==> src/rtl/time_pkg.sv <==
// ---------------------------------------------------------------------------
// time_pkg
// Shared definitions for the front-panel time-setting controller:
//   - state_t     : edit-session FSM encoding (RUN, EDIT_HH, EDIT_MM, COMMIT)
//   - HH_MAX/MM_MAX: last legal hour / minute value
//   - *_CYC_DEF   : production cycle counts (50 MHz board clock)
//   - *_W         : counter widths derived from the production cycle counts
//   - helpers     : field wrap-around increment/decrement, edit-state test
// ---------------------------------------------------------------------------
package time_pkg;

   typedef enum logic [1:0] {
      RUN     = 2'd0,
      EDIT_HH = 2'd1,
      EDIT_MM = 2'd2,
      COMMIT  = 2'd3
   } state_t;

   localparam logic [7:0] HH_MAX = 8'd23;
   localparam logic [7:0] MM_MAX = 8'd59;

   localparam int DEB_CYC_DEF     = 1_000_000;    // 20 ms
   localparam int TIMEOUT_CYC_DEF = 500_000_000;  // 10 s
   localparam int BLINK_CYC_DEF   = 25_000_000;   // 0.5 s half-period

   // Width able to hold the terminal value n-1 of a 0..n-1 counter.
   function automatic int cnt_width(input int n);
      if (n < 2) begin
         return 1;
      end else begin
         return $clog2(n);
      end
   endfunction

   // Counters are sized for the production cycle counts; any parameter
   // override must not exceed the corresponding default.
   localparam int DEB_W   = cnt_width(DEB_CYC_DEF);
   localparam int TO_W    = cnt_width(TIMEOUT_CYC_DEF);
   localparam int BLINK_W = cnt_width(BLINK_CYC_DEF);

   // Step up with wrap. Anything at or above max (including an out-of-range
   // value captured from the counters) wraps to 0.
   function automatic logic [7:0] wrap_inc(input logic [7:0] v, input logic [7:0] max);
      if (v >= max) begin
         return 8'd0;
      end else begin
         return v + 8'd1;
      end
   endfunction

   // Step down with wrap. 0 wraps to max; an out-of-range value wraps to 0.
   function automatic logic [7:0] wrap_dec(input logic [7:0] v, input logic [7:0] max);
      if (v == 8'd0) begin
         return max;
      end else if (v > max) begin
         return 8'd0;
      end else begin
         return v - 8'd1;
      end
   endfunction

   function automatic logic is_edit(input state_t s);
      return (s == EDIT_HH) || (s == EDIT_MM);
   endfunction

endpackage

==> src/rtl/time_set_ctrl_if.sv <==
// ---------------------------------------------------------------------------
// time_set_ctrl_if
// Load interface between the time-setting controller and the Cont_24/Cont_60
// counter chain.
//   cur_hh / cur_mm : live counter values (counters -> controller), binary
//   set             : one-cycle load strobe (controller -> counters)
//   s_hh / s_mm     : load values, binary
//   clr_ss          : seconds clear, coincident with set
// Modports: master = controller side, slave = counter side.
// ---------------------------------------------------------------------------
interface time_set_ctrl_if;

   logic [7:0] cur_hh;
   logic [7:0] cur_mm;
   logic       set;
   logic [7:0] s_hh;
   logic [7:0] s_mm;
   logic       clr_ss;

   modport master (
      input  cur_hh,
      input  cur_mm,
      output set,
      output s_hh,
      output s_mm,
      output clr_ss
   );

   modport slave (
      output cur_hh,
      output cur_mm,
      input  set,
      input  s_hh,
      input  s_mm,
      input  clr_ss
   );

endinterface

==> src/rtl/key_debounce.sv <==
// ---------------------------------------------------------------------------
// key_debounce
// Conditions one raw push-button: 2-flop synchroniser, stability counter,
// and a one-cycle pulse on the accepted 0->1 edge (no auto-repeat).
// A stable raw edge produces the pulse DEB_CYC+3 clocks later.
//   clk       : system clock
//   rst       : asynchronous active-high reset
//   key_raw   : raw key, active-high, asynchronous to clk
//   key_pulse : one-cycle press pulse (registered)
// ---------------------------------------------------------------------------
module key_debounce
   import time_pkg::*;
#(
   parameter int DEB_CYC = DEB_CYC_DEF
) (
   input  logic clk,
   input  logic rst,
   input  logic key_raw,
   output logic key_pulse
);

   localparam logic [DEB_W-1:0] DEB_LAST = DEB_W'(DEB_CYC - 1);

   logic             sync1_r;
   logic             sync2_r;
   logic             stable_r;
   logic             stable_d_r;
   logic             pulse_r;
   logic [DEB_W-1:0] cnt_r;

   // Two-flop synchroniser for the asynchronous key input.
   always_ff @(posedge clk or posedge rst) begin
      if (rst) begin
         sync1_r <= 1'b0;
         sync2_r <= 1'b0;
      end else begin
         sync1_r <= key_raw;
         sync2_r <= sync1_r;
      end
   end

   // Accept a new level only after DEB_CYC consecutive samples differ from
   // the accepted one; any sample equal to it restarts the count.
   always_ff @(posedge clk or posedge rst) begin
      if (rst) begin
         cnt_r    <= '0;
         stable_r <= 1'b0;
      end else if (sync2_r == stable_r) begin
         cnt_r    <= '0;
         stable_r <= stable_r;
      end else if (cnt_r == DEB_LAST) begin
         cnt_r    <= '0;
         stable_r <= sync2_r;
      end else begin
         cnt_r    <= cnt_r + DEB_W'(1);
         stable_r <= stable_r;
      end
   end

   // Rising-edge detect on the accepted level, registered.
   always_ff @(posedge clk or posedge rst) begin
      if (rst) begin
         stable_d_r <= 1'b0;
         pulse_r    <= 1'b0;
      end else begin
         stable_d_r <= stable_r;
         pulse_r    <= stable_r & ~stable_d_r;
      end
   end

   assign key_pulse = pulse_r;

endmodule

==> src/rtl/time_set_ctrl.sv <==
// ---------------------------------------------------------------------------
// time_set_ctrl
// Front-panel time-setting controller. Three debounced keys drive an edit
// session over hours then minutes; on commit a one-cycle load strobe (set,
// with clr_ss) is issued to the counter chain. An idle session times out
// back to RUN without loading. Also drives the display's edit indicators.
//   clk        : system clock, rising edge
//   rst        : asynchronous active-high reset
//   key_mode   : raw mode key (start / next field / commit)
//   key_inc    : raw increment key
//   key_dec    : raw decrement key
//   bus        : load interface (master side): cur_hh/cur_mm in,
//                set/s_hh/s_mm/clr_ss out
//   editing    : high in EDIT_HH or EDIT_MM
//   edit_field : 0 = hours selected, 1 = minutes selected
//   blink      : blink phase of the selected field
// ---------------------------------------------------------------------------
module time_set_ctrl
   import time_pkg::*;
#(
   parameter int DEB_CYC     = DEB_CYC_DEF,
   parameter int TIMEOUT_CYC = TIMEOUT_CYC_DEF,
   parameter int BLINK_CYC   = BLINK_CYC_DEF
) (
   input  logic              clk,
   input  logic              rst,
   input  logic              key_mode,
   input  logic              key_inc,
   input  logic              key_dec,
   time_set_ctrl_if.master   bus,
   output logic              editing,
   output logic              edit_field,
   output logic              blink
);

   localparam logic [TO_W-1:0]    TO_LAST    = TO_W'(TIMEOUT_CYC - 1);
   localparam logic [BLINK_W-1:0] BLINK_LAST = BLINK_W'(BLINK_CYC - 1);

   logic               mode_p_s;
   logic               inc_p_s;
   logic               dec_p_s;
   logic               any_p_s;

   state_t             state_r;
   state_t             state_next_s;
   logic               cur_edit_s;
   logic               next_edit_s;
   logic               to_hit_s;
   logic [7:0]         hh_next_s;
   logic [7:0]         mm_next_s;

   logic [7:0]         s_hh_r;
   logic [7:0]         s_mm_r;
   logic               set_r;
   logic               clr_ss_r;
   logic               editing_r;
   logic               edit_field_r;
   logic               blink_r;
   logic [BLINK_W-1:0] blink_cnt_r;
   logic [TO_W-1:0]    to_cnt_r;

   key_debounce #(.DEB_CYC(DEB_CYC)) u_deb_mode (
      .clk       (clk),
      .rst       (rst),
      .key_raw   (key_mode),
      .key_pulse (mode_p_s)
   );

   key_debounce #(.DEB_CYC(DEB_CYC)) u_deb_inc (
      .clk       (clk),
      .rst       (rst),
      .key_raw   (key_inc),
      .key_pulse (inc_p_s)
   );

   key_debounce #(.DEB_CYC(DEB_CYC)) u_deb_dec (
      .clk       (clk),
      .rst       (rst),
      .key_raw   (key_dec),
      .key_pulse (dec_p_s)
   );

   assign any_p_s     = mode_p_s | inc_p_s | dec_p_s;
   assign cur_edit_s  = is_edit(state_r);
   assign next_edit_s = is_edit(state_next_s);
   assign to_hit_s    = (to_cnt_r == TO_LAST);

   // Next-state and next field values. Mode beats inc/dec; inc with dec
   // cancels; any press in the same cycle as the timeout keeps the session.
   always_comb begin
      state_next_s = state_r;
      hh_next_s    = s_hh_r;
      mm_next_s    = s_mm_r;
      case (state_r)
         RUN: begin
            if (mode_p_s) begin
               hh_next_s    = bus.cur_hh;
               mm_next_s    = bus.cur_mm;
               state_next_s = EDIT_HH;
            end else begin
               state_next_s = RUN;
            end
         end
         EDIT_HH: begin
            if (mode_p_s) begin
               state_next_s = EDIT_MM;
            end else if (any_p_s) begin
               if (inc_p_s && !dec_p_s) begin
                  hh_next_s = wrap_inc(s_hh_r, HH_MAX);
               end else if (dec_p_s && !inc_p_s) begin
                  hh_next_s = wrap_dec(s_hh_r, HH_MAX);
               end else begin
                  hh_next_s = s_hh_r;
               end
            end else if (to_hit_s) begin
               state_next_s = RUN;
            end else begin
               state_next_s = EDIT_HH;
            end
         end
         EDIT_MM: begin
            if (mode_p_s) begin
               state_next_s = COMMIT;
            end else if (any_p_s) begin
               if (inc_p_s && !dec_p_s) begin
                  mm_next_s = wrap_inc(s_mm_r, MM_MAX);
               end else if (dec_p_s && !inc_p_s) begin
                  mm_next_s = wrap_dec(s_mm_r, MM_MAX);
               end else begin
                  mm_next_s = s_mm_r;
               end
            end else if (to_hit_s) begin
               state_next_s = RUN;
            end else begin
               state_next_s = EDIT_MM;
            end
         end
         COMMIT: begin
            state_next_s = RUN;
         end
         default: begin
            state_next_s = RUN;
         end
      endcase
   end

   // FSM state register.
   always_ff @(posedge clk or posedge rst) begin
      if (rst) begin
         state_r <= RUN;
      end else begin
         state_r <= state_next_s;
      end
   end

   // Field values and status outputs, registered from the next state so they
   // line up with the state they describe (set/clr_ss high during COMMIT).
   always_ff @(posedge clk or posedge rst) begin
      if (rst) begin
         s_hh_r       <= 8'd0;
         s_mm_r       <= 8'd0;
         set_r        <= 1'b0;
         clr_ss_r     <= 1'b0;
         editing_r    <= 1'b0;
         edit_field_r <= 1'b0;
      end else begin
         s_hh_r       <= hh_next_s;
         s_mm_r       <= mm_next_s;
         set_r        <= (state_next_s == COMMIT);
         clr_ss_r     <= (state_next_s == COMMIT);
         editing_r    <= next_edit_s;
         edit_field_r <= (state_next_s == EDIT_MM);
      end
   end

   // Inactivity timer: cleared on any press and on entering an edit state,
   // counts only while staying in an edit state.
   always_ff @(posedge clk or posedge rst) begin
      if (rst) begin
         to_cnt_r <= '0;
      end else if (!next_edit_s || !cur_edit_s || any_p_s) begin
         to_cnt_r <= '0;
      end else begin
         to_cnt_r <= to_cnt_r + TO_W'(1);
      end
   end

   // Blink generator: idle (0) outside edit states, starts dark on session
   // entry, restarts lit on every press so the adjusted field stays visible.
   always_ff @(posedge clk or posedge rst) begin
      if (rst) begin
         blink_cnt_r <= '0;
         blink_r     <= 1'b0;
      end else if (!next_edit_s || !cur_edit_s) begin
         blink_cnt_r <= '0;
         blink_r     <= 1'b0;
      end else if (any_p_s) begin
         blink_cnt_r <= '0;
         blink_r     <= 1'b1;
      end else if (blink_cnt_r == BLINK_LAST) begin
         blink_cnt_r <= '0;
         blink_r     <= ~blink_r;
      end else begin
         blink_cnt_r <= blink_cnt_r + BLINK_W'(1);
         blink_r     <= blink_r;
      end
   end

   assign bus.set    = set_r;
   assign bus.clr_ss = clr_ss_r;
   assign bus.s_hh   = s_hh_r;
   assign bus.s_mm   = s_mm_r;
   assign editing    = editing_r;
   assign edit_field = edit_field_r;
   assign blink      = blink_r;

endmodule

==> src/flat_wrapper.sv <==
// flat-port wrapper written by rule: the top's interface ports become plain ports
module time_set_ctrl_flat import time_pkg::*;
#(
   parameter int DEB_CYC     = DEB_CYC_DEF,
   parameter int TIMEOUT_CYC = TIMEOUT_CYC_DEF,
   parameter int BLINK_CYC   = BLINK_CYC_DEF
)
  (clk, rst, key_mode, key_inc, key_dec, editing, edit_field, blink, bus_cur_hh, bus_cur_mm, bus_set, bus_s_hh, bus_s_mm, bus_clr_ss);
  time_set_ctrl_if bus_i ();
  input  logic clk;
  input  logic rst;
  input  logic key_mode;
  input  logic key_inc;
  input  logic key_dec;
  output logic editing;
  output logic edit_field;
  output logic blink;
  input wire logic [$bits(bus_i.cur_hh)-1:0] bus_cur_hh;
  input wire logic [$bits(bus_i.cur_mm)-1:0] bus_cur_mm;
  output wire logic [$bits(bus_i.set)-1:0] bus_set;
  output wire logic [$bits(bus_i.s_hh)-1:0] bus_s_hh;
  output wire logic [$bits(bus_i.s_mm)-1:0] bus_s_mm;
  output wire logic [$bits(bus_i.clr_ss)-1:0] bus_clr_ss;
  assign bus_i.cur_hh = bus_cur_hh;
  assign bus_i.cur_mm = bus_cur_mm;
  assign bus_set = bus_i.set;
  assign bus_s_hh = bus_i.s_hh;
  assign bus_s_mm = bus_i.s_mm;
  assign bus_clr_ss = bus_i.clr_ss;
  time_set_ctrl #(.DEB_CYC(DEB_CYC), .TIMEOUT_CYC(TIMEOUT_CYC), .BLINK_CYC(BLINK_CYC)) u_core (.clk(clk), .rst(rst), .key_mode(key_mode), .key_inc(key_inc), .key_dec(key_dec), .bus(bus_i), .editing(editing), .edit_field(edit_field), .blink(blink));
endmodule
==> config.mk <==
export PLATFORM = ihp-sg13g2
export DESIGN_NAME = time_set_ctrl_flat
export DESIGN_NICKNAME = d
export VERILOG_FILES = /design/src/rtl/time_pkg.sv /design/src/rtl/time_set_ctrl_if.sv /design/src/rtl/key_debounce.sv /design/src/rtl/time_set_ctrl.sv /design/src/flat_wrapper.sv
export SDC_FILE = /design/constraint.sdc
export NUM_CORES = 1
export LEC_CHECK = 0
export BUFFER_PORTS_ARGS = -buffer_cell sg13g2_buf_4
export CORE_MARGIN = 22
export CORE_UTILIZATION = 53
export DETAILED_ROUTE_END_ITERATION = 10
export PLACE_DENSITY = 0.73
export SLEW_MARGIN = 10
export SYNTH_ARGS = -nofsm -noshare
export SYNTH_HDL_FRONTEND = slang
export SYNTH_SLANG_ARGS = --single-unit
==> constraint.sdc <==
create_clock -name clk -period 4.85 [get_ports clk]
set_clock_uncertainty 0.2 [all_clocks]
set_input_delay 0.7275 -clock clk [delete_from_list [all_inputs] [get_ports clk]]
set_output_delay 0.7275 -clock clk [all_outputs]
set_load 0.005 [all_outputs]
# Word-level counts from Yosys, hierarchy flattened
# Cells that the tools add are included.
[word_totals]
register_bits = 151
inputBits = 21
out_inout_bits = 21
wordCells = 133
[classes]
addsub = 9
n_lt_le_gt_ge = 4
n_eq_ne = 21
muxes = 39
bitwise_logic = 12
n_reduce_logical = 21
[op_table]
columns = ["op", "count"]
rows = [
  ["2-to-1 mux 8 bit", 16],
  ["2-to-1 mux 20 bit", 6],
  ["2-to-1 mux 25 bit", 3],
  ["adder 20 x 1 -> 20 bit, second input constant", 3],
  ["equality test 20 bit, second input constant", 3],
  ["one-hot mux 8 bit (2 select lines)", 2],
  ["adder 29 x 1 -> 29 bit, second input constant", 1],
  ["equality test 29 bit, second input constant", 1],
  ["2-to-1 mux 29 bit", 1],
  ["adder 25 x 1 -> 25 bit, second input constant", 1],
  ["equality test 25 bit, second input constant", 1],
  ["adder 8 x 1 -> 8 bit, second input constant", 2],
  ["logical NOT 8 bit", 2],
  ["subtractor 8 x 1 -> 8 bit, second input constant", 2],
  ["2-to-1 mux 2 bit", 5],
  ["AND reduction 5 bit", 2],
  ["equality test 2 bit, second input constant", 4],
  [">= comparator 8 x 5 -> 1 bit, second input constant", 1],
  [">= comparator 8 x 6 -> 1 bit, second input constant", 1],
  ["greater-than comparator 8 x 5 -> 1 bit, second input constant", 1],
  ["greater-than comparator 8 x 6 -> 1 bit, second input constant", 1],
  ["one-hot mux 2 bit (4 select lines)", 1],
  ["inverter 1 bit", 7],
  ["inequality test 2 bit, second input constant", 3],
  ["other kinds (14)", 36],
]

# Longest topological paths before layout
# Gate-level depths: netlist of run 1.
[logic_depth]
ltp_word = 11
mapped_depth = 10
mapped_depth_nobuf = 6

# Modules after synthesis
# Synthesis of run 1 repeated with hierarchy kept, for this count alone.
[hier_totals]
cells_unflattened = 838
area_unflattened_um2 = 14702.0
[by_module_without_submodules]
columns = ["module", "n_inst", "cells_per_inst", "area_per_inst_um2", "seq_area_each_um2"]
rows = [
  ["time_set_ctrl", 1, 475, 8050.4, 3723.1],
  ["key_debounce", 3, 121, 2217.2, 1224.7],
]

# Least setup slack after synthesis of run 1
# OpenSTA, ideal clock, no wires.
[synth_path]
kind = "reg-to-reg"
from = "register u_core.to_cnt_r[1]"
to = "register u_core.blink_r (netlist: u_core.blink)"
setup_time_ns = 0.122
t_arrival_ns = 1.197
required_ns = 4.528
setup_slack_ns = 3.331
stages_incl_launch_ff = 10
path_buffers = 3
synth_period_minus_slack_ns = 1.519
cell_sequence = "dfrbpq_1 > and4_1 > buf_2 > and4_1 > nand4_1 > nand2b_1 > buf_2 > or2_1 > buf_2 > mux2_1"
[synth_between]
elab_chain_cells = 10
elab_cells_between_ends = 15
cone_classes = "eq/ne (3); mux (8); reduce/logical (4)"
[synth_rtl]
columns = ["element", "line_no", "rtl"]
rows = [
  ["from (decl)", "time_set_ctrl.sv:60", "logic [TO_W-1:0] to_cnt_r;"],
  ["from (signal assigned)", "time_set_ctrl.sv:184", "to_cnt_r <= to_cnt_r + TO_W'(1);"],
  ["equality test 29 bit *", "time_set_ctrl.sv:86", "assign to_hit_s = (to_cnt_r == TO_LAST);"],
  ["2-to-1 mux 1 bit / 2-to-1 mux 2 bit (equally long branches)", "time_set_ctrl.sv:115, time_set_ctrl.sv:132", ""],
  ["2-to-1 mux 2 bit, on equally long branches", "time_set_ctrl.sv:107, time_set_ctrl.sv:124", ""],
  ["2-to-1 mux 2 bit, on equally long branches", "time_set_ctrl.sv:105, time_set_ctrl.sv:122", ""],
  ["one-hot mux 2 bit (4 select lines) *", "time_set_ctrl.sv:94", "case (state_r)"],
  ["equality test 2 x 1 -> 1 bit / equality test 2 bit (equally long branches)", "time_pkg.sv:63", "return (s == EDIT_HH) || (s == EDIT_MM);"],
  ["logical OR 1 bit *", "time_pkg.sv:63", ""],
  ["logical NOT 1 bit *", "time_set_ctrl.sv:194", "end else if (!next_edit_s || !cur_edit_s) begin"],
  ["logical OR 1 bit *", "time_set_ctrl.sv:194", ""],
  ["nonzero test 3 bit (no line) / 2-to-1 mux 1 bit (equally long branches)", "n/a", ""],
  ["to (signal assigned)", "time_set_ctrl.sv:202", "blink_r <= ~blink_r;"],
  ["to (signal assigned)", "time_set_ctrl.sv:205", "blink_r <= blink_r;"],
  ["to (decl)", "time_set_ctrl.sv:58", "logic blink_r;"],
]
# Mark *: on every way between the ends. The rest lies on a longest branch, timed or not.
# A chain may end at the register's enable or synchronous reset.

# Worst setup path in the final report of run 1
[layout_path]
from = "register u_core.blink_cnt_r[0]"
to = "register u_core.blink_cnt_r[19]"
[layout_between]
elab_chain_cells = 4
elab_cells_between_ends = 5
cone_classes = "add/sub (1); eq/ne (1); mux (3)"
[layout_rtl]
columns = ["element", "line_no", "rtl"]
rows = [
  ["from (decl)", "time_set_ctrl.sv:59", "logic [BLINK_W-1:0] blink_cnt_r;"],
  ["from (signal assigned)", "time_set_ctrl.sv:204", "blink_cnt_r <= blink_cnt_r + BLINK_W'(1);"],
  ["adder 25 x 1 -> 25 bit / equality test 25 bit (equally long branches)", "time_set_ctrl.sv:204, time_set_ctrl.sv:200", ""],
  ["2-to-1 mux 25 bit *", "time_set_ctrl.sv:200", "end else if (blink_cnt_r == BLINK_LAST) begin"],
  ["2-to-1 mux 25 bit *", "time_set_ctrl.sv:197", "end else if (any_p_s) begin"],
  ["2-to-1 mux 25 bit *", "time_set_ctrl.sv:194", ""],
]
# Marks and branches as above.

==> summary.md, run 1 <==
The flow ran to the end, but the final reports show violations. The final reports fail on max-fanout violations. The repair_antennas step left the layout with diodes totalling 0.

The worst setup path is captured at a flip-flop. Buffers inserted during clock tree synthesis total 49. In this run the core area contains 42 standard-cell rows. For the worst setup path, the data required time is 4.90 ns. Derived from the worst setup path, the maximum achievable clock frequency is 504 MHz. Synthesis produced a netlist whose cell count is 790.

The via total after detailed routing came out at 5550. The initial utilization of the core area, before any placement, comes to 53.6%. The worst slew slack as a fraction of its limit was 85.6%. The run gives 0 as the final antenna-violating net count. The aggregate global-route resource usage was 6.77%. The wire length after detailed routing was 20.2 mm; the total count of hold-check failures in the final report was 0. Hold-critical path endpoint: u_core.u_deb_dec.key_pulse$_DFF_PP0_. The tools report the wire length the detailed router placed on Metal2 as 11.2 mm. Fill cells in the final layout number 1213. Dividing the detail-routed via count by the number of cells gives 6.24. The wire-length estimate of the detail-placed layout is 14.6 mm. Entering global routing, the biggest net connects 17 pins. For this design, the sink count on the clock tree is 151.

The mean routed wirelength per cell is 22.7 um. The count of synthesis-stage warnings from yosys came out at 1. The floorplan step defined a core boundary enclosing 25500 sq um. The synthesized netlist contains 30 unique library cells.

The H-tree generated during clock tree synthesis spans 5 levels. The first global-routing pass estimated 34.3 mm of wire. The count of nets after finishing is 903. The run gives 0 as the number of setup violations in the final report. The mean instance size in the synthesized netlist is 17.3 sq um, and the number of cells on the worst reg-to-reg path is 6. The flip-flop and latch count after synthesis came out at 151. The number of antenna violations at the first check in global routing came out at 0. Dominant register cell in the synthesized netlist: sg13g2_dfrbpq_1. The synthesized netlist occupies a cell area of 13600 sq um. Once the clock tree was built, the setup fixing pass inserted 0 buffers. The detailed router finished its first iteration with 268 violations. The die covers 41800 sq um. The ratio of cells with drive above 1 in the final layout was 11.0%. The startpoint identified for the worst hold timing path is u_core.u_deb_dec.stable_d_r$_DFF_PP0_. The setup path with the least slack is of type reg2reg. Across the VDD grid, the largest voltage drop is 2.90 mV. The arrival time reported for the critical path endpoint was 2.03 ns; the synthesized net count was 811. The post-route minimum period was 1.98 ns. The number of global-route vias before repair is 5740, and the area added between synthesis and finish is 15.7%. The tools report the maximum clock path buffer count as 3.

The maximum fanout along the worst path works out to 7. For this design the static power due to leakage is 711 nW. The tools report the type of element launching the critical path as a flip-flop. The fraction of the cycle the final worst path needs was 40.9%; the number of max-slew violations in the final report was 0. The quantity of I/O buffers inserted on ports is 41.

Max-cap violations in this run came to 0. The clock-pin slew on the worst setup and hold paths is 0.02 ns, and the final worst-path setup slack is 2.87 ns. Setup repair after global routing left no endpoint under its margin. The later pin in the worst-skew pair is clocked with a latency of 0.37 ns. For the final routed database, the setup TNS stands at 0 ns. The detailed-route DRC error count was 0; the number of cells on the worst hold path was 1. For this run the aggregate overflow at the end of global routing stands at 0.

Clock tree synthesis selected as its root buffer the cell sg13g2_buf_8. Power spread over the standard cell area amounts to 198 nW/um^2. The endpoint identified for the worst register-to-register timing path is u_core.blink_cnt_r[19]$_DFF_PP0_. In this run the vertical extent of the chip is 204 um. For the max-fanout violation count, the log shows 1. TritonCTS built the clock tree. In the detailed route, the total length drawn on Metal3 is 8.36 mm.

The worst reg2reg path startpoint was u_core.blink_cnt_r[0]$_DFF_PP0_. The count of TritonRoute iterations in the first routing pass is 4. Prior to clock tree synthesis, the placed netlist has a worst setup slack of 2.70 ns. In this run the worst hold path is classified as reg2reg. Summed over all nets, wire length on Metal4 after detailed routing comes to 610 um. In this run the register-to-register setup slack is 2.87 ns. The chip width was 204 um; the number of tap cells added at floorplan was 0. The congestion estimate from routability-driven global placement came to 0.548. For the pin with the worst max-slew slack, the measured transition is 0.361 ns. Pin placement for this block handled 42 I/O pins. Sequential cells were found to cover 54.2% of the synthesized design area.
critical path, stage by stage (launching register included):
cell	delay, ns
sg13g2_dfrbpq_1	0.22
sg13g2_nand4_1	0.30
sg13g2_nor4_2	0.37
sg13g2_nand4_1	0.41
sg13g2_nor2_1	0.17
sg13g2_xnor2_1	0.13
sg13g2_nor2_1	0.05
metrics by stage:
step           cells  utilization, %  power, W  area [sq um]  hold WS (ns)
2_1_floorplan    790               -   0.00173         13600       -0.0164
3_3_place_gp     828            55.8   0.00174         14200       -0.0135
3_5_place_dp     828            55.8   0.00174         14200       -0.0152
4_1_cts          889            62.0   0.00315         15800        0.0413
5_1_grt          889            62.0   0.00321         15800        0.0502
6_report         889            62.0   0.00313         15800        0.0331
logic make-up (layout without fill, tap and decap cells):
family                 after synthesis  in the layout  synth area share (%)
multiplexers                         8              8                  1.06
XOR/XNOR                           117            117                  12.4
AND/OR/NAND/NOR                    383            383                  24.6
flip-flops                         151            151                  54.2
AO/OA/AOI/OAI                       53             53                  3.71
buffers and inverters               78            177                  3.96
state kept, by name, indices dropped and copies added (netlist names), 2 cells and up:
signal	flops
u_core.blink_cnt_r	25
u_core.bus.s_hh	8
u_core.bus.s_mm	8
u_core.state_r	2
u_core.to_cnt_r	29
u_core.u_deb_dec.cnt_r	20
u_core.u_deb_inc.cnt_r	20
u_core.u_deb_mode.cnt_r	20
how the worst max path moves through the flow:
stage / start / endpoint / slack, ns / cells after the start
3_5_place_dp: rst / u_core.u_deb_dec.cnt_r[16]$_DFF_PP0_ / 2.70 / 6
2_1_floorplan: rst / u_core.blink$_DFFE_PP0P_ / 1.14 / 1
6_report: u_core.blink_cnt_r[0]$_DFF_PP0_ / u_core.blink_cnt_r[19]$_DFF_PP0_ / 2.87 / 6
5_1_grt: u_core.blink_cnt_r[0]$_DFF_PP0_ / u_core.blink_cnt_r[19]$_DFF_PP0_ / 2.73 / 6
4_1_cts: u_core.blink_cnt_r[0]$_DFF_PP0_ / u_core.blink_cnt_r[19]$_DFF_PP0_ / 2.87 / 6
3_3_place_gp: rst / u_core.u_deb_dec.cnt_r[18]$_DFF_PP0_ / 2.78 / 6
placed cells by master (no fill, tap or decap):
master and count:
sg13g2_nor3_1 15, sg13g2_inv_1 41, sg13g2_a221oi_1 1, sg13g2_mux2_1 8
sg13g2_a21oi_1 15, sg13g2_or2_1 6, sg13g2_and4_1 16, sg13g2_nor4_2 2
sg13g2_buf_4 41, sg13g2_nor2b_1 5, sg13g2_inv_2 1, sg13g2_buf_16 16
sg13g2_nand2_1 54, sg13g2_and3_1 5, sg13g2_a22oi_1 5, sg13g2_nor4_1 16
sg13g2_a21o_1 3, sg13g2_or3_1 3, sg13g2_nor2_2 1, sg13g2_and2_1 14
sg13g2_nand3_1 47, sg13g2_xnor2_1 52, sg13g2_nor3_2 4, sg13g2_nand2b_1 14
sg13g2_o21ai_1 29, sg13g2_dfrbpq_1 151, sg13g2_buf_1 42, sg13g2_dlygate4sd3_1 3
sg13g2_nor2_1 150, sg13g2_xor2_1 65, sg13g2_buf_8 33, sg13g2_nand4_1 31
layout make-up:
type | instances | area [sq um] | area share [%]
Inverter | 33 | 181 | 1.15
Clock inverter | 9 | 49.0 | 0.310
Sequential cell | 151 | 7400 | 46.8
Timing Repair Buffer | 86 | 949 | 6.01
Clock buffer | 49 | 1500 | 9.52
Multi-Input combinational cell | 561 | 5710 | 36.2
what timing repair did:
item / in CTS / in global routing
resized for setup: 0 / 0
setup endpoints to repair: 0 / 0
hold buffers: 3 / 0
hold endpoints to repair: 3 / 0
metal layers:
metal,global-route usage (%),vias up,part of all wire [%]
Metal4,0.202,0,3.0
Metal3,10.1,126,41
Metal2,17.7,2478,56
Metal5,0,-,0
Metal1,-,2946,-
synth_stat cells, types with 6 or more instances:
master	count	share of area, %
sg13g2_nand2_1	54	2.9
sg13g2_dfrbpq_1	151	54
sg13g2_o21ai_1	29	1.9
sg13g2_and2_1	14	0.93
sg13g2_nand4_1	31	2.5
sg13g2_nand3_1	47	3.1
sg13g2_and4_1	16	1.7
sg13g2_a21oi_1	15	1.0
sg13g2_nor2_1	150	8.0
sg13g2_nor4_1	16	1.3
sg13g2_nor3_1	15	1.0
sg13g2_mux2_1	8	1.1
sg13g2_or2_1	6	0.40
sg13g2_buf_1	33	1.8
sg13g2_inv_1	32	1.3
sg13g2_buf_2	10	0.66
sg13g2_xnor2_1	52	5.5
sg13g2_xor2_1	65	6.9
sg13g2_nand2b_1	14	0.93
where the power goes:
part | switching, W | internal (W)
logic | 0.0000256 | 0.0000179
clock network | 0.000419 | 0.000982
registers | 0.00000499 | 0.00168
Note: power is estimated with default switching activity, not from simulation.
==> run 2: changes to the inputs <==
clock period = 1.95 ns   (was 4.85 ns; I/O delays follow)
==> run 2 against run 1 <==
The run still ends with max-fanout violations unresolved. Cell count rose by 2.7%. Sequential share of layout area shrank 0.99 points. Power grew to 2.5 times the previous value. Fmax grew 11%. Final area grew 2.1%. Combinational power grew to 3.1 times the previous value. Wire length rose by 4.5%. Die area unchanged. Global-route usage up 0.28 points. Worst hold slack got worse by 0.0015 ns. Via count grew 1.8%. Clock power grew to 2.5 times the previous value. Critical path type unchanged. Critical endpoint is now u_core.blink_cnt_r[21]$_DFF_PP0_. Largest power group unchanged.
==> summary.md, run 2 (same netlist as run 1, synthesis figures left out) <==
The chip width came out at 204 um. The run gives 63.4% as the post-layout utilization of the core. At the pin with the least slew margin, the transition time is 0.362 ns.

The count of clock tree sinks was 151. The run gives 4 as the count of TritonRoute iterations in the first routing pass. The arrival time reported for the critical path endpoint was 1.83 ns.

In this run the count of I/O pins placed on the die edge is 42. The number of max-slew violations in the final report was 0; the number of antenna violations at the first check in global routing was 0. Dividing the final minimum period by the clock period gives 91.6%. The number of antenna cells inserted came out at 0. For this floorplan the total number of well-tap instances is 0.

The top cell types in the final layout, fill and taps aside, are sg13g2_dfrbpq_1 (151), sg13g2_nor2_1 (150), sg13g2_xor2_1 (65). The root buffer cell chosen for the clock tree is sg13g2_buf_8. Setup slack on the worst reg-to-reg path comes out at 0.16 ns. The run gives 1.99 ns as the worst endpoint required time. The height of the chip came out at 204 um. The commonest non-fill, non-tap cell in the layout is sg13g2_dfrbpq_1. The number of gates resized after CTS was 0. The ratio of cells with drive above 1 in the final layout came out at 11.2%. Power density over the cells: 485 nW/um^2. In the routed layout, each cell is associated on average with a via count of 6.19. The first global-routing pass estimated 35.6 mm of wire. The logs give 5 for the number of levels in the clock H-tree and 15.2 mm for the HPWL after detailed placement. Number of flip-flops in the largest register: 29.

The flow ran to the end, but the final reports show violations. The post-route minimum period was 1.79 ns. STA classifies the critical path endpoint as a flip-flop. After layout, the design draws a total of 0.00782 W. The die covers 41800 sq um. Once detail routing completed, the nets flagged for antenna violations numbered 0.

For this run, design rule violations remaining after detail routing come to 0. Most flop-heavy register: u_core.to_cnt_r. The congestion estimate from routability-driven global placement came to 0.547.

The number of setup violations in the final report was 0; the maximum fanout along the worst path was 8. The max-fanout violation count was 1; the count of nets after finishing was 927. The worst setup path is of the reg2reg kind.

The run gives 5825 as the number of global-route vias before repair. Clock-pin slew was measured on the worst setup and hold paths at 0.02 ns. The logs give 17 for the pin count of the biggest net entering global routing and 7.05% for the aggregate global-route resource usage. Wires add up to 21.1 mm. The worst setup path is launched from a flip-flop. Global routing finished with a remaining overflow of 0. At the later pin of the worst-skew pair, clock insertion delay measures 0.38 ns. The floorplan has 42 rows.

Initial standard-cell utilization of the core: 53.6%. TritonCTS built the clock tree. The number of buffers added to fix hold violations after cts was 20.

Post-CTS timing repair inserted 0 buffers for setup. The run gives 25500 sq um as the core area. Static leakage power: 701 nW.

The checks that failed: max-fanout violations. Measured against its own limit, the worst slew margin works out to 85.6%. Setup repair after global routing left no endpoint under its margin. The largest registers in the layout are u_core.to_cnt_r: 29 flops, u_core.blink_cnt_r: 25 flops.

For the final routed database, the setup TNS stands at 0 ns. The maximum clock rate came out at 560 MHz. After the first detailed-routing iteration, the DRC count stood at 334. The maximum clock path buffer count was 3; the quantity of I/O buffers inserted on ports was 41. Dividing the detail-routed wire length by the instance count gives 23.1 um.

The tools report the number of max-cap violations as 0. The worst-case IR drop observed on VDD is 6.41 mV. The total count of hold-check failures in the final report is 0. From synthesis to final layout, the design area changed by 18.2%. Buffers inserted during clock tree synthesis total 49. The routed layout has 5648 vias. The worst hold path belongs to the class reg2reg.
==> run 2: cell types whose count changed in the layout (fill, tap and decap cells not counted), sizes merged <==
| cell | previous run | this run |
|---|---|---|
| buf | 132 | 139 |
| dlygate4sd3 | 3 | 20 |
==> run 2: area by class of cell <==
| class | instances | area (sq um) |
|---|---|---|
| flip-flops and latches | 151 | 7400 |
| clock buffers | 49 | 1500 |
| clock inverters | 9 | 49.0 |
| repair buffers | 110 | 1280 |
| multi-input cells | 561 | 5710 |
| fillers | 1193 | 9320 |
| inverters | 33 | 187 |
==> run 2: worst max-delay path: stages, from the launching register on <==
cell	delay, ns
sg13g2_dfrbpq_1	0.22
sg13g2_and4_1	0.23
sg13g2_and4_1	0.21
sg13g2_nand4_1	0.18
sg13g2_nand2b_1	0.18
sg13g2_or2_1	0.18
sg13g2_buf_1	0.18
sg13g2_nor2_1	0.08
==> run 2: metrics by stage <==
step,area [sq um],instances,worst slack [ns],hold WS [ns]
final,16100,913,0.163,0.0316
after global routing,16100,913,0.00261,0.0299
after CTS,16100,913,0.137,0.000561
after detailed placement,14300,835,0.167,-0.0139
after global placement,14300,835,0.276,-0.0157
after floorplan,13700,790,0.431,-0.0164
==> run 2: path summary, 6_finish.rpt <==
| check | from | to | cells past startpoint |
|---|---|---|---|
| setup reg to reg | u_core.to_cnt_r[0]$_DFF_PP0_ | u_core.blink_cnt_r[21]$_DFF_PP0_ | 7 |
| max in group asynchronous | rst | u_core.to_cnt_r[21]$_DFF_PP0_ | 5 |
| min in group asynchronous | rst | u_core.bus.set$_DFF_PP0_ | 3 |
| hold / removal | u_core.u_deb_inc.stable_d_r$_DFF_PP0_ | u_core.u_deb_inc.key_pulse$_DFF_PP0_ | 1 |
| setup / recovery | u_core.to_cnt_r[0]$_DFF_PP0_ | u_core.blink_cnt_r[21]$_DFF_PP0_ | 7 |
| hold reg to reg | u_core.u_deb_inc.stable_d_r$_DFF_PP0_ | u_core.u_deb_inc.key_pulse$_DFF_PP0_ | 1 |
==> run 2: power by group <==
| group | switching (W) | internal [W] |
|---|---|---|
| registers | 0.0000135 | 0.00417 |
| clock network | 0.00106 | 0.00244 |
| logic | 0.0000703 | 0.0000644 |
==> run 2: per-layer routing <==
| layer | up-vias | wire length (um) | GRT usage, % |
|---|---|---|---|
| Metal5 | - | 0 | 0 |
| Metal3 | 109 | 8770 | 10.6 |
| Metal4 | 0 | 533 | 0.0425 |
| Metal2 | 2540 | 11800 | 18.4 |
| Metal1 | 2999 | - | - |
==> run 3: changes to the inputs <==
PLACE_DENSITY = 0.84   (was 0.73)
==> run 3 against run 2 <==
The flow finishes with violations (negative hold slack, max-fanout violations). Sequential share of layout area decreased by 0.077 points. Via count down 0.74%. Flip-flop and latch count unchanged. Core utilization grew 0.11 points. Sequential power hardly changed. Critical path type unchanged. Critical endpoint is now u_core.blink_cnt_r[18]$_DFF_PP0_.
==> summary.md, run 3 (same netlist as run 1, synthesis figures left out) <==
The final weighted congestion of routability-driven global placement is 0.542. The critical path goes through nand4_1 > nor2_1 > nand2_1 > nor3_1 > or2_1 > buf_1 > nor2_1. The largest registers in the layout are u_core.to_cnt_r: 29 flops, u_core.blink_cnt_r: 25 flops. The first TritonRoute pass finished after 4 iterations.

For the worst flop-to-flop path, the logic depth is 7. The worst reg2reg path startpoint is u_core.blink_cnt_r[0]$_DFF_PP0_. After detailed routing, the number of vias per cell comes to 6.10. The area added between synthesis and finish works out to 18.4%.

STA classifies the critical path endpoint as a flip-flop. The power density over the cells came out at 484 nW/um^2. Across all layers, the routed design uses 5606 vias. The clock passes through at most 3 buffers. By startpoint and endpoint, the worst setup path is classified as reg2reg. Total negative setup slack: 0 ns. The tightest min-delay check is of the reg2reg type.

Counting instances, the worst hold path has a depth of 0. Slew at the pin with the worst max-slew slack: 0.369 ns. The hold-critical path endpoint is u_core.u_deb_dec.sync2_r$_DFF_PP0_. Post-CTS timing repair inserted 0 buffers for setup. Global routing finished with a remaining overflow of 0. Most flop-heavy register: u_core.to_cnt_r. After the last flow step, the layout net total stands at 933. Count of buffering cells on the critical path with inverters included: 1. The design received a total of 0 well taps at floorplan. Worst-path cell with the longest stage delay: sg13g2_nand4_1. Number of antenna violations at the first check in global routing: 0. Most numerous cell on the critical path: sg13g2_nor2_1. Dividing the detail-routed wire length by the instance count gives 23.1 um.

The run gives 0 as the final antenna-violating net count. The library cell used most frequently in the layout, excluding fill and tap cells, is sg13g2_dfrbpq_1. VDD sags by at most 12.8 mV.

The tools report the post-detailed-placement cell area as 14300 sq um. In the layout the commonest cells are sg13g2_dfrbpq_1 (151), sg13g2_nor2_1 (150), sg13g2_xor2_1 (65). The tools report the HPWL after detailed placement as 14.5 mm.

The post-route minimum period came out at 1.77 ns. In this run the static leakage power is 695 nW. The first global-routing pass estimated 35.0 mm of wire. In this run the vertical extent of the chip is 204 um. The number of clock buffers added by TritonCTS is 49. The floorplan step set the die width to 204 um.

The initial standard-cell utilization of the core was 53.6%; the final design instance area without fill was 16200 sq um. TritonCTS built the clock tree. The total count of hold-check failures in the final report was 2; the hold slack was -0.00117 ns. The tree is rooted in a sg13g2_buf_8. For this run, design rule violations remaining after detail routing come to 0.

In this run the worst path has a maximum fanout of 8. The top-level port count was 42; the quantity of I/O buffers inserted on ports was 41. Max-cap violations in this run came to 0.

Timing would allow up to 564 MHz. The number of setup violations in the final report is 0, and the arrival time reported for the critical path endpoint is 1.82 ns. Entering global routing, the biggest net connects 17 pins. The core area is 25500 sq um, and the clock-pin slew on the worst setup and hold paths is 0.02 ns.

The run finished, with violations left. Number of flip-flops in the largest register: 29. 0 antenna diodes ended up in the layout.

For the worst-skew pair, the clock arrives at the later sink with an insertion delay of 0.37 ns. The cell family contributing the most delay on the critical path is simple AND/OR/NAND/NOR gates. The tools report the launch instance of the worst min-delay path as u_core.u_deb_dec.sync1_r$_DFF_PP0_. The tools report the worst slew slack as a fraction of its limit as 85.3%. Largest stage delay on the critical path: 0.25 ns. The tools report the aggregate global-route resource usage as 7.00%. The worst register-to-register path has a setup slack of 0.18 ns. The max-fanout violation count is 1. The fraction of the cycle the final worst path needs was 90.9%. Fill cells in the final layout number 1183.

CTS saw 151 sinks. The critical path starts at u_core.blink_cnt_r[0]$_DFF_PP0_. Setup repair after global routing left no endpoint under its margin. STA puts the critical path data required time at 2.00 ns. The number of levels in the clock H-tree is 5, and the ratio of cells with drive above 1 in the final layout is 11.0%. Number of global-route vias before repair: 5707.

The number of max-slew violations in the final report came out at 0. End of the worst register-to-register path: u_core.blink_cnt_r[18]$_DFF_PP0_. For the die outline area, the log shows 41800 sq um.

In this run, the number of DRC markers left after iteration 0 of detailed routing was 236. The checks that failed: negative hold slack, max-fanout violations. The initialized floorplan defines 42 standard-cell rows.

The type of element launching the critical path was a flip-flop. The final layout contains routed wiring with a total length of 21.3 mm.
==> run 3: cell count changes in the layout (fill, tap and decap cells not counted), sizes merged <==
cell,before,now
buf,139,147
dlygate4sd3,20,18
==> run 3: how the worst max path moves through the flow <==
| stage | slack (ns) | to | cells past startpoint |
|---|---|---|---|
| finish | 0.18 | u_core.blink_cnt_r[18]$_DFF_PP0_ | 7 |
| floorplan | 0.43 | u_core.blink$_DFFE_PP0P_ | 9 |
| global placement | 0.22 | u_core.blink_cnt_r[20]$_DFF_PP0_ | 7 |
| CTS | 0.15 | u_core.blink_cnt_r[18]$_DFF_PP0_ | 7 |
| detailed placement | 0.13 | u_core.blink_cnt_r[18]$_DFF_PP0_ | 7 |
| global route | 0.04 | u_core.blink_cnt_r[18]$_DFF_PP0_ | 7 |
==> run 3: power breakdown <==
group          total, W  switching, W  internal, W
combinational  0.000134     0.0000704    0.0000633
clock           0.00351       0.00106      0.00244
sequential      0.00419     0.0000138      0.00417
==> run 3: what timing repair did <==
item,CTS,global route
hold buffers,18,0
endpoints found under the setup margin,0,8
endpoints found under the hold margin,18,0
gates resized for setup,0,1
==> run 3: per-layer routing <==
layer   GRT usage, %  wire [um]
Metal2          18.4      12000
Metal3          10.5       8810
Metal4             0        436
Metal5             0          0
==> run 3: worst register-to-register path, stage by stage (launching register included) <==
cell	delay, ns
sg13g2_dfrbpq_1	0.22
sg13g2_nand4_1	0.25
sg13g2_nor2_1	0.23
sg13g2_nand2_1	0.17
sg13g2_nor3_1	0.15
sg13g2_or2_1	0.18
sg13g2_buf_1	0.19
sg13g2_nor2_1	0.07
==> run 3: layout make-up <==
cell class                      instances  area, sq um  area share [%]
Multi-Input combinational cell        561         5720            35.4
Inverter                               33          187            1.16
Sequential cell                       151         7400            45.8
Timing Repair Buffer                  116         1300            8.07
Clock buffer                           49         1500            9.31
Clock inverter                          9         49.0           0.303
==> run 3: through the flow <==
stage	std cells	util [%]	power, W	worst slack, ns
global route	919	63.5	0.00801	0.0427
detailed placement	843	56.2	0.00433	0.129
finish	919	63.5	0.00783	0.178
CTS	919	63.5	0.00786	0.151
global placement	843	56.2	0.00433	0.221
floorplan	790	-	0.00428	0.431
